==> config.mk <==
export PLATFORM = ihp-sg13g2
export DESIGN_NAME = sdram_rom_linebuf
export DESIGN_NICKNAME = d
export VERILOG_FILES = /design/src/rtl/sdram_pkg.sv /design/src/rtl/sdram_linebuf_store.sv /design/src/rtl/sdram_rom_linebuf.sv
export SDC_FILE = /design/constraint.sdc
export NUM_CORES = 1
export LEC_CHECK = 0
export ABC_AREA = 1
export BUFFER_PORTS_ARGS = -buffer_cell sg13g2_buf_4
export CORE_MARGIN = 24
export CORE_UTILIZATION = 30
export CTS_CLUSTER_SIZE = 7
export DETAILED_ROUTE_END_ITERATION = 16
export GPL_ROUTABILITY_DRIVEN = 0
export SYNTH_ARGS = -nofsm -noshare
export SYNTH_HDL_FRONTEND = slang
export SYNTH_SLANG_ARGS = --single-unit
==> constraint.sdc <==
create_clock -name clk -period 3.5 [get_ports clk]
set_clock_uncertainty 0.1 [all_clocks]
set_input_delay 0.35 -clock clk [delete_from_list [all_inputs] [get_ports clk]]
set_output_delay 0.35 -clock clk [all_outputs]
set_load 0.02 [all_outputs]
==> src/rtl/sdram_pkg.sv <==
// Shared constants, state type and halfword select helper for the channel-1 line buffer.
package sdram_pkg;
  localparam int HW_W      = 16;
  localparam int LINE_W    = 64;
  // Channel-1 bursts are 8-byte aligned: 3 byte-address LSBs, 2 halfword-address LSBs.
  localparam int CH1_ALIGN = 3;
  localparam int OFF_W     = CH1_ALIGN - 1;

  typedef enum logic [1:0] {IDLE, RD_WAIT, RD_FILL, WR_WAIT} linebuf_state_t;

  // Pick halfword off (narrow) or {off+1, off} (wide) from a line; never crosses lines.
  function automatic logic [31:0] hw_sel(input logic [LINE_W-1:0] line,
                                         input logic [OFF_W-1:0]  off,
                                         input logic              wide);
    logic [OFF_W-1:0] off1;
    off1   = off + 2'd1;
    hw_sel = {wide ? line[{off1, 4'b0} +: HW_W] : 16'h0, line[{off, 4'b0} +: HW_W]};
  endfunction
endpackage

==> src/rtl/sdram_linebuf_store.sv <==
// Direct-mapped tag/valid/data arrays: combinational lookup, fill, halfword merge, flush.
module sdram_linebuf_store
  import sdram_pkg::*;
#(
  parameter int LINES = 4,
  parameter int IDX_W = $clog2(LINES),
  parameter int TAG_W = 26 - OFF_W - IDX_W
) (
  input  logic              clk,
  input  logic              rst_n,
  input  logic [IDX_W-1:0]  lk_idx,
  input  logic [TAG_W-1:0]  lk_tag,
  output logic              lk_hit,
  output logic [LINE_W-1:0] lk_line,
  input  logic              fill_en,
  input  logic [IDX_W-1:0]  fill_idx,
  input  logic [TAG_W-1:0]  fill_tag,
  input  logic [LINE_W-1:0] fill_line,
  input  logic              fill_valid,
  input  logic              wr_en,
  input  logic [IDX_W-1:0]  wr_idx,
  input  logic [TAG_W-1:0]  wr_tag,
  input  logic [OFF_W-1:0]  wr_off,
  input  logic [HW_W-1:0]   wr_data,
  input  logic              flush
);
  logic [LINES-1:0][LINE_W-1:0] data;
  logic [LINES-1:0][TAG_W-1:0]  tag;
  logic [LINES-1:0]             valid;

  assign lk_hit  = valid[lk_idx] && (tag[lk_idx] == lk_tag);
  assign lk_line = data[lk_idx];

  // Fill, then merge, then flush: a flush in the same cycle always leaves every line invalid.
  always_ff @(posedge clk or negedge rst_n) begin
    if (!rst_n) begin
      data  <= '0;
      tag   <= '0;
      valid <= '0;
    end else begin
      if (fill_en) begin
        data[fill_idx]  <= fill_line;
        tag[fill_idx]   <= fill_tag;
        valid[fill_idx] <= fill_valid;
      end
      if (wr_en && valid[wr_idx] && (tag[wr_idx] == wr_tag))
        data[wr_idx][{wr_off, 4'b0} +: HW_W] <= wr_data;
      if (flush)
        valid <= '0;
    end
  end
endmodule

==> src/rtl/sdram_rom_linebuf.sv <==
// ROM read cache in front of SDRAM channel 1: one burst per miss, writes pass through
// and are merged into a resident line so later hits see the patched data.
module sdram_rom_linebuf
  import sdram_pkg::*;
#(
  parameter int LINES = 4,
  parameter int IDX_W = $clog2(LINES)
) (
  input  logic        clk,
  input  logic        init_n,
  input  logic [25:0] cpu_addr,
  input  logic        cpu_req,
  input  logic        cpu_rnw,
  input  logic        cpu_wide,
  input  logic [15:0] cpu_din,
  output logic [31:0] cpu_dout,
  output logic        cpu_ack,
  output logic        cpu_busy,
  input  logic        flush,
  output logic [25:0] ch1_addr,
  output logic [15:0] ch1_din,
  output logic        ch1_req,
  output logic        ch1_rnw,
  input  logic [63:0] ch1_dout,
  input  logic        ch1_ready
);
  localparam int TAG_W = 26 - OFF_W - IDX_W;

  linebuf_state_t    state;
  logic [25:0]       req_addr;
  logic              req_wide;
  logic [31:0]       dout_q;
  logic              fill_flushed;
  logic              lk_hit;
  logic [LINE_W-1:0] lk_line;
  logic              accept;

  assign accept = cpu_req && !cpu_busy && (state == IDLE);

  // The burst's top halfword only settles in RD_FILL, so the fill cycle reads the bus directly.
  assign cpu_dout = (state == RD_FILL) ? hw_sel(ch1_dout, req_addr[OFF_W-1:0], req_wide) : dout_q;

  sdram_linebuf_store #(.LINES(LINES), .IDX_W(IDX_W), .TAG_W(TAG_W)) u_store (
    .clk        (clk),
    .rst_n      (init_n),
    .lk_idx     (cpu_addr[OFF_W +: IDX_W]),
    .lk_tag     (cpu_addr[25 -: TAG_W]),
    .lk_hit     (lk_hit),
    .lk_line    (lk_line),
    .fill_en    (state == RD_FILL),
    .fill_idx   (req_addr[OFF_W +: IDX_W]),
    .fill_tag   (req_addr[25 -: TAG_W]),
    .fill_line  (ch1_dout),
    .fill_valid (!(flush || fill_flushed)),
    .wr_en      ((state == WR_WAIT) && ch1_ready),
    .wr_idx     (req_addr[OFF_W +: IDX_W]),
    .wr_tag     (req_addr[25 -: TAG_W]),
    .wr_off     (req_addr[OFF_W-1:0]),
    .wr_data    (ch1_din),
    .flush      (flush)
  );

  // Request FSM; ch1 address/data/rnw are only reloaded on acceptance so they hold until ready.
  always_ff @(posedge clk or negedge init_n) begin
    if (!init_n) begin
      state        <= IDLE;
      req_addr     <= '0;
      req_wide     <= 1'b0;
      dout_q       <= '0;
      fill_flushed <= 1'b0;
      cpu_ack      <= 1'b0;
      cpu_busy     <= 1'b0;
      ch1_addr     <= '0;
      ch1_din      <= '0;
      ch1_req      <= 1'b0;
      ch1_rnw      <= 1'b0;
    end else begin
      ch1_req <= 1'b0;
      cpu_ack <= 1'b0;
      if (cpu_ack) cpu_busy <= 1'b0;
      case (state)
        IDLE: if (accept) begin
          cpu_busy     <= 1'b1;
          req_addr     <= cpu_addr;
          req_wide     <= cpu_wide;
          fill_flushed <= 1'b0;
          if (cpu_rnw && lk_hit) begin
            dout_q  <= hw_sel(lk_line, cpu_addr[OFF_W-1:0], cpu_wide);
            cpu_ack <= 1'b1;
          end else if (cpu_rnw) begin
            ch1_addr <= {cpu_addr[25:OFF_W], {OFF_W{1'b0}}};
            ch1_rnw  <= 1'b1;
            ch1_req  <= 1'b1;
            state    <= RD_WAIT;
          end else begin
            ch1_addr <= cpu_addr;
            ch1_din  <= cpu_din;
            ch1_rnw  <= 1'b0;
            ch1_req  <= 1'b1;
            state    <= WR_WAIT;
          end
        end
        RD_WAIT: begin
          if (flush) fill_flushed <= 1'b1;
          if (ch1_ready) begin
            cpu_ack <= 1'b1;
            state   <= RD_FILL;
          end
        end
        RD_FILL: begin
          dout_q <= hw_sel(ch1_dout, req_addr[OFF_W-1:0], req_wide);
          state  <= IDLE;
        end
        WR_WAIT: if (ch1_ready) begin
          cpu_ack <= 1'b1;
          state   <= IDLE;
        end
        default: state <= IDLE;
      endcase
    end
  end
endmodule

==> out/qor.txt, run 1 <==
Ant. Diodes - 0
Data arrival, critical path - 3.16 ns
FF-to-FF setup slack - 0.44 ns
Worst hold slack - 0.1450 ns
Syn Inst Count - 4,437
Post-DP HPWL - 143,900 µm
Final setup viols - 0
DR pass1 iterations - 5
Largest net degree at the start of global routing - 17
Max Fclk - 0.3268 GHz
Compound-cell area share of the yosys netlist - 10.36%
Hold Path Class - in2reg
Unique cell type count in the Yosys netlist - 29
Slowest stage delay, CP - 0.55 ns
WL per Instance - 36.64 µm
Syn Area/Cell - 13.21 µm²
XOR/XNOR share of the synthesized area - 0.5449%
Most frequent cell after synthesis - nand2_1
Fin. max-slew vios - 0
Violations in the final reports - max-fanout violations
Height of the chip - 490.0 µm
Num ports - 191
Max-Cap Viols - 0
# resized after CTS - 0
CTS root buffer - buf_16
Post-CTS Setup Inserts - 0
CTS tree - built
Synth cell count leaders - 1,201 x nand2_1, 456 x dfrbpq_1, 367 x nand3_1, 325 x nand2_2, 309 x o21ai_1
First-pass GRT wire length - 257,800 µm
Post-route non-filler standard cell count - 4,905
Share of layout cells above drive strength 1 - 14.27%
Buf/Inv on CP - 5
CP required - 3.60 ns
Yosys warns - 1
Worst skew pair latency - 0.36 ns
Power Density - 400.0 nW/µm²
Max Buffers Root-to-Sink - 3
CTS buffer count - 83
WL final - 179,700 µm
Maximum VDD drop - 0.01700 V
Post-synthesis mux area share - 0%
Post-synthesis sequential area ratio - 38.12%
Predominant post-synthesis flop cell - dfrbpq_1
Gr usage total - 9.444%
Reg clk slew, reported paths - 0.03 ns
Main combinational cell family by area after synthesis - simple AND/OR/NAND/NOR gates
Area leader, netlist - dfrbpq_1
Nets - 5,004
Pins over their fanout limit - 1
Final core utilization - 33.20%
Die width - 490.0 µm
Critical Path End Type - flip-flop
Final Hold Fails - 0
Initial antenna violation count - 0
Fin worst setup slack - 0.4396 ns
FP Rows - 116
Worst-path fanout max - 8
Vias in the first global route - 31,630
Port Buffers - 190
Startpoint Class - flip-flop
DR iter-0 viols - 2,613
Pre-CTS setup slack - 0.4882 ns
Tapcells - 0
Cell area after synthesis - 58,610 µm²
Tcrit/Tclk final - 87.44%
Fin crit period - 3.060 ns
Synth area leaders - dfrbpq_1 38%, nand2_1 15%, nand2_2 6.0%
Status - complete, but fails checks
DR DRC count - 0
H-tree depth - 4
Final setup TNS - 0 ns
Placed Cells - 4,788
Simple-gate share of the synthesized area - 37.04%
Total clock sinks - 456
Least-Margin Pin Slew - 0.6386 ns
Die area - 240,100 µm²
WS Path Type - reg2reg
Post-Syn Nets - 4,550
Core area - 193,600 µm²
Initial Utilization - 30.27%
Via count - 33,050
Slowest cell on the critical path - nand4_1
GRT Residual Overflow - 0
Yosys reg bits - 456
Synth top area share - 38.12%
Leak - 8435 nW
Worst-path cell chain - buf_2 -> nor2_2 -> buf_2 -> buf_1 -> nand2_1 -> nand2_1 -> nor2_2 -> nor2_1 -> nor2_1 -> nand2_1 -> nor2_2 -> nand2_2 -> nor2_2 -> buf_1 -> nand4_1 -> buf_1 -> nand2_2 -> nand2_2 -> nand2_1
Antenna-violating nets left - 0
Max-Slew Margin vs Limit - 74.53%
RSZ-0062 raised after global routing - false
CP top delay family - simple AND/OR/NAND/NOR gates
Vias/cell - 6.738
Area Overhead vs Synth - 9.681%
stage by stage:
stage               instance area [µm²]  power (mW)
floorplan                         58610       16.50
global placement                  59530       19.45
detailed placement                59530       19.58
CTS                               64250       25.58
global route                      64280       26.90
finish                            64280       25.71
layer usage:
layer | GRT usage (%) | wire length, µm
Metal5 | 0.1144 | 1049
Metal4 | 0.8125 | 13720
Metal3 | 15.92 | 84280
Metal2 | 21.46 | 80650
layout make-up:
class                           instances  area [µm²]
Fill cell                           12840      129400
Multi-Input combinational cell       3219       28100
Clock inverter                          1       5.443
Clock buffer                           98        4445
Timing Repair Buffer                  849        7809
Sequential cell                       456       22340
Inverter                              282        1580
power by group:
part / internal, mW / switching [mW] / total [mW]
clock network: 4.06 / 1.93 / 6.00
logic: 2.80 / 5.55 / 8.35
registers: 10.3 / 1.03 / 11.4
total: 17.2 / 8.51 / 25.7
placed cells by master, fill, tap and decap left out:
cell type | synthesis | layout
a22oi_1 | 65 | 65
dfrbpq_1 | 456 | 456
inv_4 | 1 | 1
inv_1 | 277 | 278
nand3_1 | 367 | 367
buf_2 | 60 | 26
nand3b_1 | 1 | 1
o21ai_1 | 309 | 309
nor3_1 | 26 | 26
nand2_2 | 325 | 325
a21oi_1 | 235 | 235
dlygate4sd3_1 | 0 | 18
nor2b_1 | 14 | 14
buf_1 | 278 | 607
nor4_1 | 7 | 7
a21o_1 | 34 | 34
nand2b_2 | 1 | 1
nor2_2 | 38 | 38
buf_16 | 51 | 98
buf_4 | 48 | 198
inv_2 | 1 | 1
nor2b_2 | 9 | 9
and2_1 | 3 | 3
nand2b_1 | 15 | 15
nand2_1 | 1201 | 1201
nor2_1 | 273 | 273
xnor2_1 | 22 | 22
nand4_1 | 274 | 274
inv_8 | 3 | 3
final timing paths:
path | start | depth (start not counted) | to
max in group asynchronous | init_n | 5 | u_store.data[45]
min in group asynchronous | init_n | 1 | u_store.tag[49]
setup reg to reg | req_addr[3] | 19 | u_store.data[179]
hold / removal | cpu_addr[9] | 3 | req_addr[9]
setup / recovery | req_addr[3] | 19 | u_store.data[179]
hold reg to reg | ch1_addr[13] | 2 | ch1_addr[13]
sequential cells by signal, indices dropped and copies added, names as in the netlist, 2 cells and up:
register	flops
req_addr	26
dout_q	32
ch1_din	16
u_store.data	256
u_store.valid	4
ch1_addr	26
u_store.tag	88
state	2
cells by family (layout without fill, tap and decap cells):
logic type             count (synthesis)  in the layout
buffers and inverters                762           1230
XOR/XNOR                              22             22
AND/OR/NAND/NOR                     2554           2554
flip-flops                           456            456
AO/OA/AOI/OAI                        643            643
worst reg2reg max path, delay by kind of cell (launching register included):
family	cells	stage delay [ns]
buf+inv	5	0.99
flops	1	0.31
simple gates	14	1.53
what timing repair did:
action                     4_1_cts  5_1_grt
setup endpoints to repair        0        0
hold buffers                    16        2
hold endpoints to repair        16        2
No activity file was read; power rests on OpenSTA's default activity.
==> run 2: changes to the inputs <==
--- a/config.mk
+++ b/config.mk
@@ -7,8 +7,9 @@
 export LEC_CHECK = 0
 export ABC_AREA = 1
 export BUFFER_PORTS_ARGS = -buffer_cell sg13g2_buf_4
-export CORE_MARGIN = 24
+export CORE_MARGIN = 25
 export CORE_UTILIZATION = 30
+export CTS_BUF_LIST = sg13g2_buf_4
 export CTS_CLUSTER_SIZE = 7
 export DETAILED_ROUTE_END_ITERATION = 16
 export GPL_ROUTABILITY_DRIVEN = 0
==> run 2 against run 1 <==
The run still ends with max-fanout violations unresolved; sequential power about the same; worst setup slack got worse by 0.076 ns; total power decreased by 13%; cell area decreased by 1.7%; critical path depth decreased by 1; maximum frequency decreased by 2.4%.
==> out/qor.txt, run 2 (synthesis gave the netlist of run 1 again) <==
Most common cell after layout, fill and taps aside - nand2_1
Post-CTS Setup Inserts - 0
Largest net degree at the start of global routing - 17
Gr usage total - 9.252%
Tapcells - 0
Tcrit/Tclk final - 89.61%
Core area - 193,400 µm²
DP Area - 59,400 µm²
Most used cell, CP - buf_1
Worst-path cell chain - buf_1 -> buf_1 -> nor2_2 -> buf_1 -> nand2_1 -> nand2_1 -> nor2_1 -> xnor2_1 -> nor2_1 -> nand2b_2 -> nor2_2 -> buf_1 -> nand4_1 -> buf_1 -> buf_1 -> nand2_1 -> nand2_1 -> nand2_1
Die width - 492.0 µm
RSZ-0062 raised after global routing - false
Initial Utilization - 30.30%
Maximum VDD drop - 0.01476 V
DR iter-0 viols - 2,319
Vias in the first global route - 32,120
Worst-path fanout max - 8
Leak - 8410 nW
Max reg flops - 256
WL per Instance - 35.24 µm
Hold Path Class - in2reg
Slowest stage delay, CP - 0.55 ns
Reg clk slew, reported paths - 0.05 ns
Post-route cell area - 63,170 µm²
DR pass1 iterations - 7
Max-Slew Margin vs Limit - 72.77%
Post-DP HPWL - 143,100 µm
GRT Residual Overflow - 0
Layout fillers - 12,980
CP required - 3.82 ns
First-pass GRT wire length - 255,400 µm
Final Hold Fails - 0
Slowest cell on the critical path - nand4_1
Area Overhead vs Synth - 7.793%
Largest register by flop count - u_store.data
FP Rows - 116
Multi-input gate area - 28,100 µm²
Violations in the final reports - max-fanout violations
Least-Margin Pin Slew - 0.6828 ns
Height of the chip - 492.0 µm
Num ports - 191
Status - complete, but fails checks
Final setup TNS - 0 ns
Antenna-violating nets left - 0
Total clock sinks - 456
Die area - 242,000 µm²
Max-Cap Viols - 0
Ant. Diodes - 0
Top flop regs - u_store.data (256), u_store.tag (88), dout_q (32)
Placed Cells - 4,775
Post-route non-filler standard cell count - 5,051
CTS root buffer - buf_4
Final core utilization - 32.66%
Via count - 33,480
Vias/cell - 6.628
DR DRC count - 0
WS Path Type - reg2reg
Share of layout cells above drive strength 1 - 14.27%
Data arrival, critical path - 3.46 ns
Pins over their fanout limit - 1
CTS tree - built
Fin. max-slew vios - 0
Commonest non-fill, non-tap cells in the layout - 1,201 x nand2_1, 603 x buf_1, 456 x dfrbpq_1
Nets - 5,106
CTS buffer count - 106
Worst hold slack - 0.1484 ns
H-tree depth - 4
FF+latch area - 22,340 µm²
Power Density - 355.8 nW/µm²
Worst skew pair latency - 0.59 ns
Max Buffers Root-to-Sink - 3
Port Buffers - 190
WL final - 178,000 µm
Final setup viols - 0
Critical Path End Type - flip-flop
Startpoint Class - flip-flop
Max Fclk - 0.3188 GHz
Fin crit period - 3.136 ns
Initial antenna violation count - 3
# resized after CTS - 0
## run 2: metal layers
| metal | share of wire, % | wire length [µm] | up-vias | GRT usage [%] |
|---|---|---|---|---|
| Metal5 | 0.18 | 314 | - | 0 |
| Metal4 | 8.0 | 14260 | 31 | 0.9435 |
| Metal3 | 46 | 82420 | 1593 | 15.50 |
| Metal2 | 46 | 81020 | 15900 | 21.15 |
| Metal1 | - | - | 15960 | - |
## run 2: final cells by class
class                           instances  area share (%)
Multi-Input combinational cell       3219           44.48
Sequential cell                       456           35.36
Timing Repair Buffer                  928           14.53
Clock buffer                          113           2.596
Inverter                              282           2.502
Clock inverter                         53          0.5285
## run 2: path summary, 6_finish.rpt
kind	start	to	slack, ns	cells past startpoint
min in group asynchronous	init_n	u_store.tag[43]	0.32	2
max	req_addr[2]	u_store.data[128]	0.36	18
max reg2reg	req_addr[2]	u_store.data[128]	0.36	18
min reg2reg	req_wide	req_wide	0.20	2
min	cpu_addr[2]	req_addr[2]	0.15	4
max in group asynchronous	init_n	u_store.data[188]	1.86	7
## run 2: power by group
part | total (mW) | switching (mW) | internal [mW]
sequential | 11.3 | 1.01 | 10.3
clock | 2.76 | 1.51 | 1.24
combinational | 8.42 | 5.56 | 2.86
## run 2: stage by stage
stage | power (mW) | worst slack, ns
6_report | 22.48 | 0.3636
3_5_place_dp | 19.55 | 0.4716
4_1_cts | 22.29 | 0.4366
3_3_place_gp | 19.41 | 0.5653
5_1_grt | 23.63 | 0.1354
2_1_floorplan | 16.50 | 1.739
## run 2: critical path, delay by kind of cell (launching register included)
| family | cells | cell delay (ns) |
|---|---|---|
| XOR/XNOR | 1 | 0.14 |
| buffers and inverters | 6 | 1.14 |
| AND/OR/NAND/NOR | 11 | 1.30 |
| flip-flops | 1 | 0.32 |
## run 2: repair_timing
action                     4_1_cts  5_1_grt
setup endpoints to repair        0        0
hold buffers                   108        2
hold endpoints to repair       303        3
==> run 3: changes to the inputs <==
--- a/config.mk
+++ b/config.mk
@@ -7,12 +7,12 @@
 export LEC_CHECK = 0
 export ABC_AREA = 1
 export BUFFER_PORTS_ARGS = -buffer_cell sg13g2_buf_4
-export CORE_MARGIN = 25
-export CORE_UTILIZATION = 30
+export CORE_UTILIZATION = 65
 export CTS_BUF_LIST = sg13g2_buf_4
 export CTS_CLUSTER_SIZE = 7
 export DETAILED_ROUTE_END_ITERATION = 16
 export GPL_ROUTABILITY_DRIVEN = 0
+export PLACE_DENSITY = 0.86
 export SYNTH_ARGS = -nofsm -noshare
 export SYNTH_HDL_FRONTEND = slang
 export SYNTH_SLANG_ARGS = --single-unit
==> run 3 against run 2 <==
The flow still finishes with violations (max-fanout violations); utilization increased by 38 points; wire length decreased by 8.8%; count of clock-buffer cells in the layout unchanged; cell area decreased by 0.16%; first-iteration DRC count increased by 59%; maximum frequency increased by 0.42%; non-clock buffer count decreased by 5; via count increased by 2.6%; largest cell class unchanged.
==> out/qor.txt, run 3 (synthesis gave the netlist of run 1 again) <==
Vias in the first global route - 31,400
Pins over their fanout limit - 1
FF+latch area - 22,340 µm²
Layout fillers - 4,327
CTS buffer count - 100
Vias/cell - 6.808
DR DRC count - 0
FF-to-FF setup slack - 0.38 ns
Max Buffers Root-to-Sink - 3
Final Hold Fails - 0
WS Path Type - reg2reg
Max reg flops - 256
Power Density - 354.3 nW/µm²
Core area - 89,590 µm²
Critical Path End Type - flip-flop
Post-route non-filler standard cell count - 5,044
Share of layout cells above drive strength 1 - 14.04%
Via count - 34,340
Reg clk slew, reported paths - 0.05 ns
CP required - 3.83 ns
Fin crit period - 3.123 ns
Gr usage total - 18.47%
CTS tree - built
Placed Cells - 4,772
Max-Cap Viols - 0
Max-Slew Margin vs Limit - 72.77%
Commonest non-fill, non-tap cells in the layout - 1,201 x nand2_1, 613 x buf_1, 456 x dfrbpq_1
DP Area - 59,350 µm²
FP Rows - 79
Multi-input gate area - 28,100 µm²
Nets - 5,095
Height of the chip - 335.3 µm
Startpoint Class - flip-flop
Initial Utilization - 65.42%
Die width - 335.3 µm
Maximum VDD drop - 0.01367 V
Max Fclk - 0.3202 GHz
Largest register by flop count - u_store.data
DR pass1 iterations - 5
Largest net degree at the start of global routing - 17
RSZ-0062 raised after global routing - false
Num ports - 191
Post-route cell area - 63,070 µm²
WL final - 162,300 µm
Post-CTS Setup Inserts - 0
Port Buffers - 190
H-tree depth - 4
Worst skew pair latency - 0.55 ns
Ant. Diodes - 0
Initial antenna violation count - 0
Post-DP HPWL - 128,400 µm
Fin. max-slew vios - 0
Most common cell after layout, fill and taps aside - nand2_1
Top flop regs - u_store.data (256), u_store.tag (88), dout_q (32)
Final setup viols - 0
WL per Instance - 32.19 µm
Status - complete, but fails checks
Final setup TNS - 0 ns
Total clock sinks - 456
Violations in the final reports - max-fanout violations
Leak - 2048 nW
DR iter-0 viols - 3,689
Worst-path fanout max - 8
Least-Margin Pin Slew - 0.6827 ns
Tapcells - 0
Antenna-violating nets left - 0
Area Overhead vs Synth - 7.625%
Die area - 112,400 µm²
Data arrival, critical path - 3.45 ns
Tcrit/Tclk final - 89.23%
GRT Residual Overflow - 0
CTS root buffer - buf_4
Hold Path Class - in2reg
First-pass GRT wire length - 238,600 µm
-- run 3: cell types whose count changed in the layout (fill, tap and decap cells not counted), sizes merged --
cell	previous run	this run
inv	335	333
buf	931	928
dlygate4sd3	110	108
-- run 3: area by class of cell --
type                    count  share of cell area, %
clock buffers             113                  2.600
clock inverters            51                 0.5063
inverters                 282                  2.506
multi-input cells        3219                  44.55
flip-flops and latches    456                  35.42
repair buffers            923                  14.42
-- run 3: path summary, 6_finish.rpt --
check	startpoint	cells past startpoint	end
setup / recovery	req_addr[2]	17	u_store.data[98]
hold / removal	cpu_req	4	req_addr[22]
setup reg to reg	req_addr[2]	17	u_store.data[98]
hold reg to reg	ch1_rnw	2	ch1_rnw
max in group asynchronous	init_n	5	u_store.data[103]
min in group asynchronous	init_n	2	u_store.data[178]
-- run 3: per-layer routing --
metal   vias up  part of all wire (%)  routed length, µm  track usage, %
Metal1    15950                     -                  -               -
Metal2    15690                    42              67660           42.98
Metal3     2579                    44              72080           29.46
Metal4      120                    13              21420           2.732
Metal5        -                  0.74               1195          0.1619
-- run 3: stage by stage --
stage | power, mW | setup WS, ns | hold slack [ns] | utilization, %
5_1_grt | 23.32 | 0.1967 | 0.007591 | 70.41
2_1_floorplan | 16.50 | 1.739 | 0.1679 | -
3_3_place_gp | 19.06 | 0.5415 | 0.1829 | 66.25
4_1_cts | 21.97 | 0.4930 | 0.006197 | 70.37
6_report | 22.35 | 0.3768 | 0.08859 | 70.41
3_5_place_dp | 19.32 | 0.5140 | 0.1873 | 66.25
-- run 3: where the power goes --
part           switching (mW)  total (mW)  internal (mW)
clock network            1.43        2.68           1.24
registers                1.03        11.3           10.3
logic                    5.51        8.36           2.85
total                    7.97        22.3           14.4
-- run 3: timing repair --
action | in CTS | in global routing
resized for setup | 0 | 0
hold buffers | 106 | 2
endpoints found under the hold margin | 277 | 7
-- run 3: critical path, stage by stage, from the launching register on --
cell and delay [ns]:
dfrbpq_1 0.28, buf_1 0.17, nor2_2 0.12, buf_1 0.22
buf_1 0.24, nand2_1 0.09, nand2_1 0.06, nor2_2 0.06
xnor2_1 0.10, nor2_1 0.09, nand2b_2 0.06, nor2_2 0.17
buf_1 0.22, nand4_1 0.59, buf_1 0.27, nand2_1 0.07
nand2_1 0.06, nand2_1 0.04
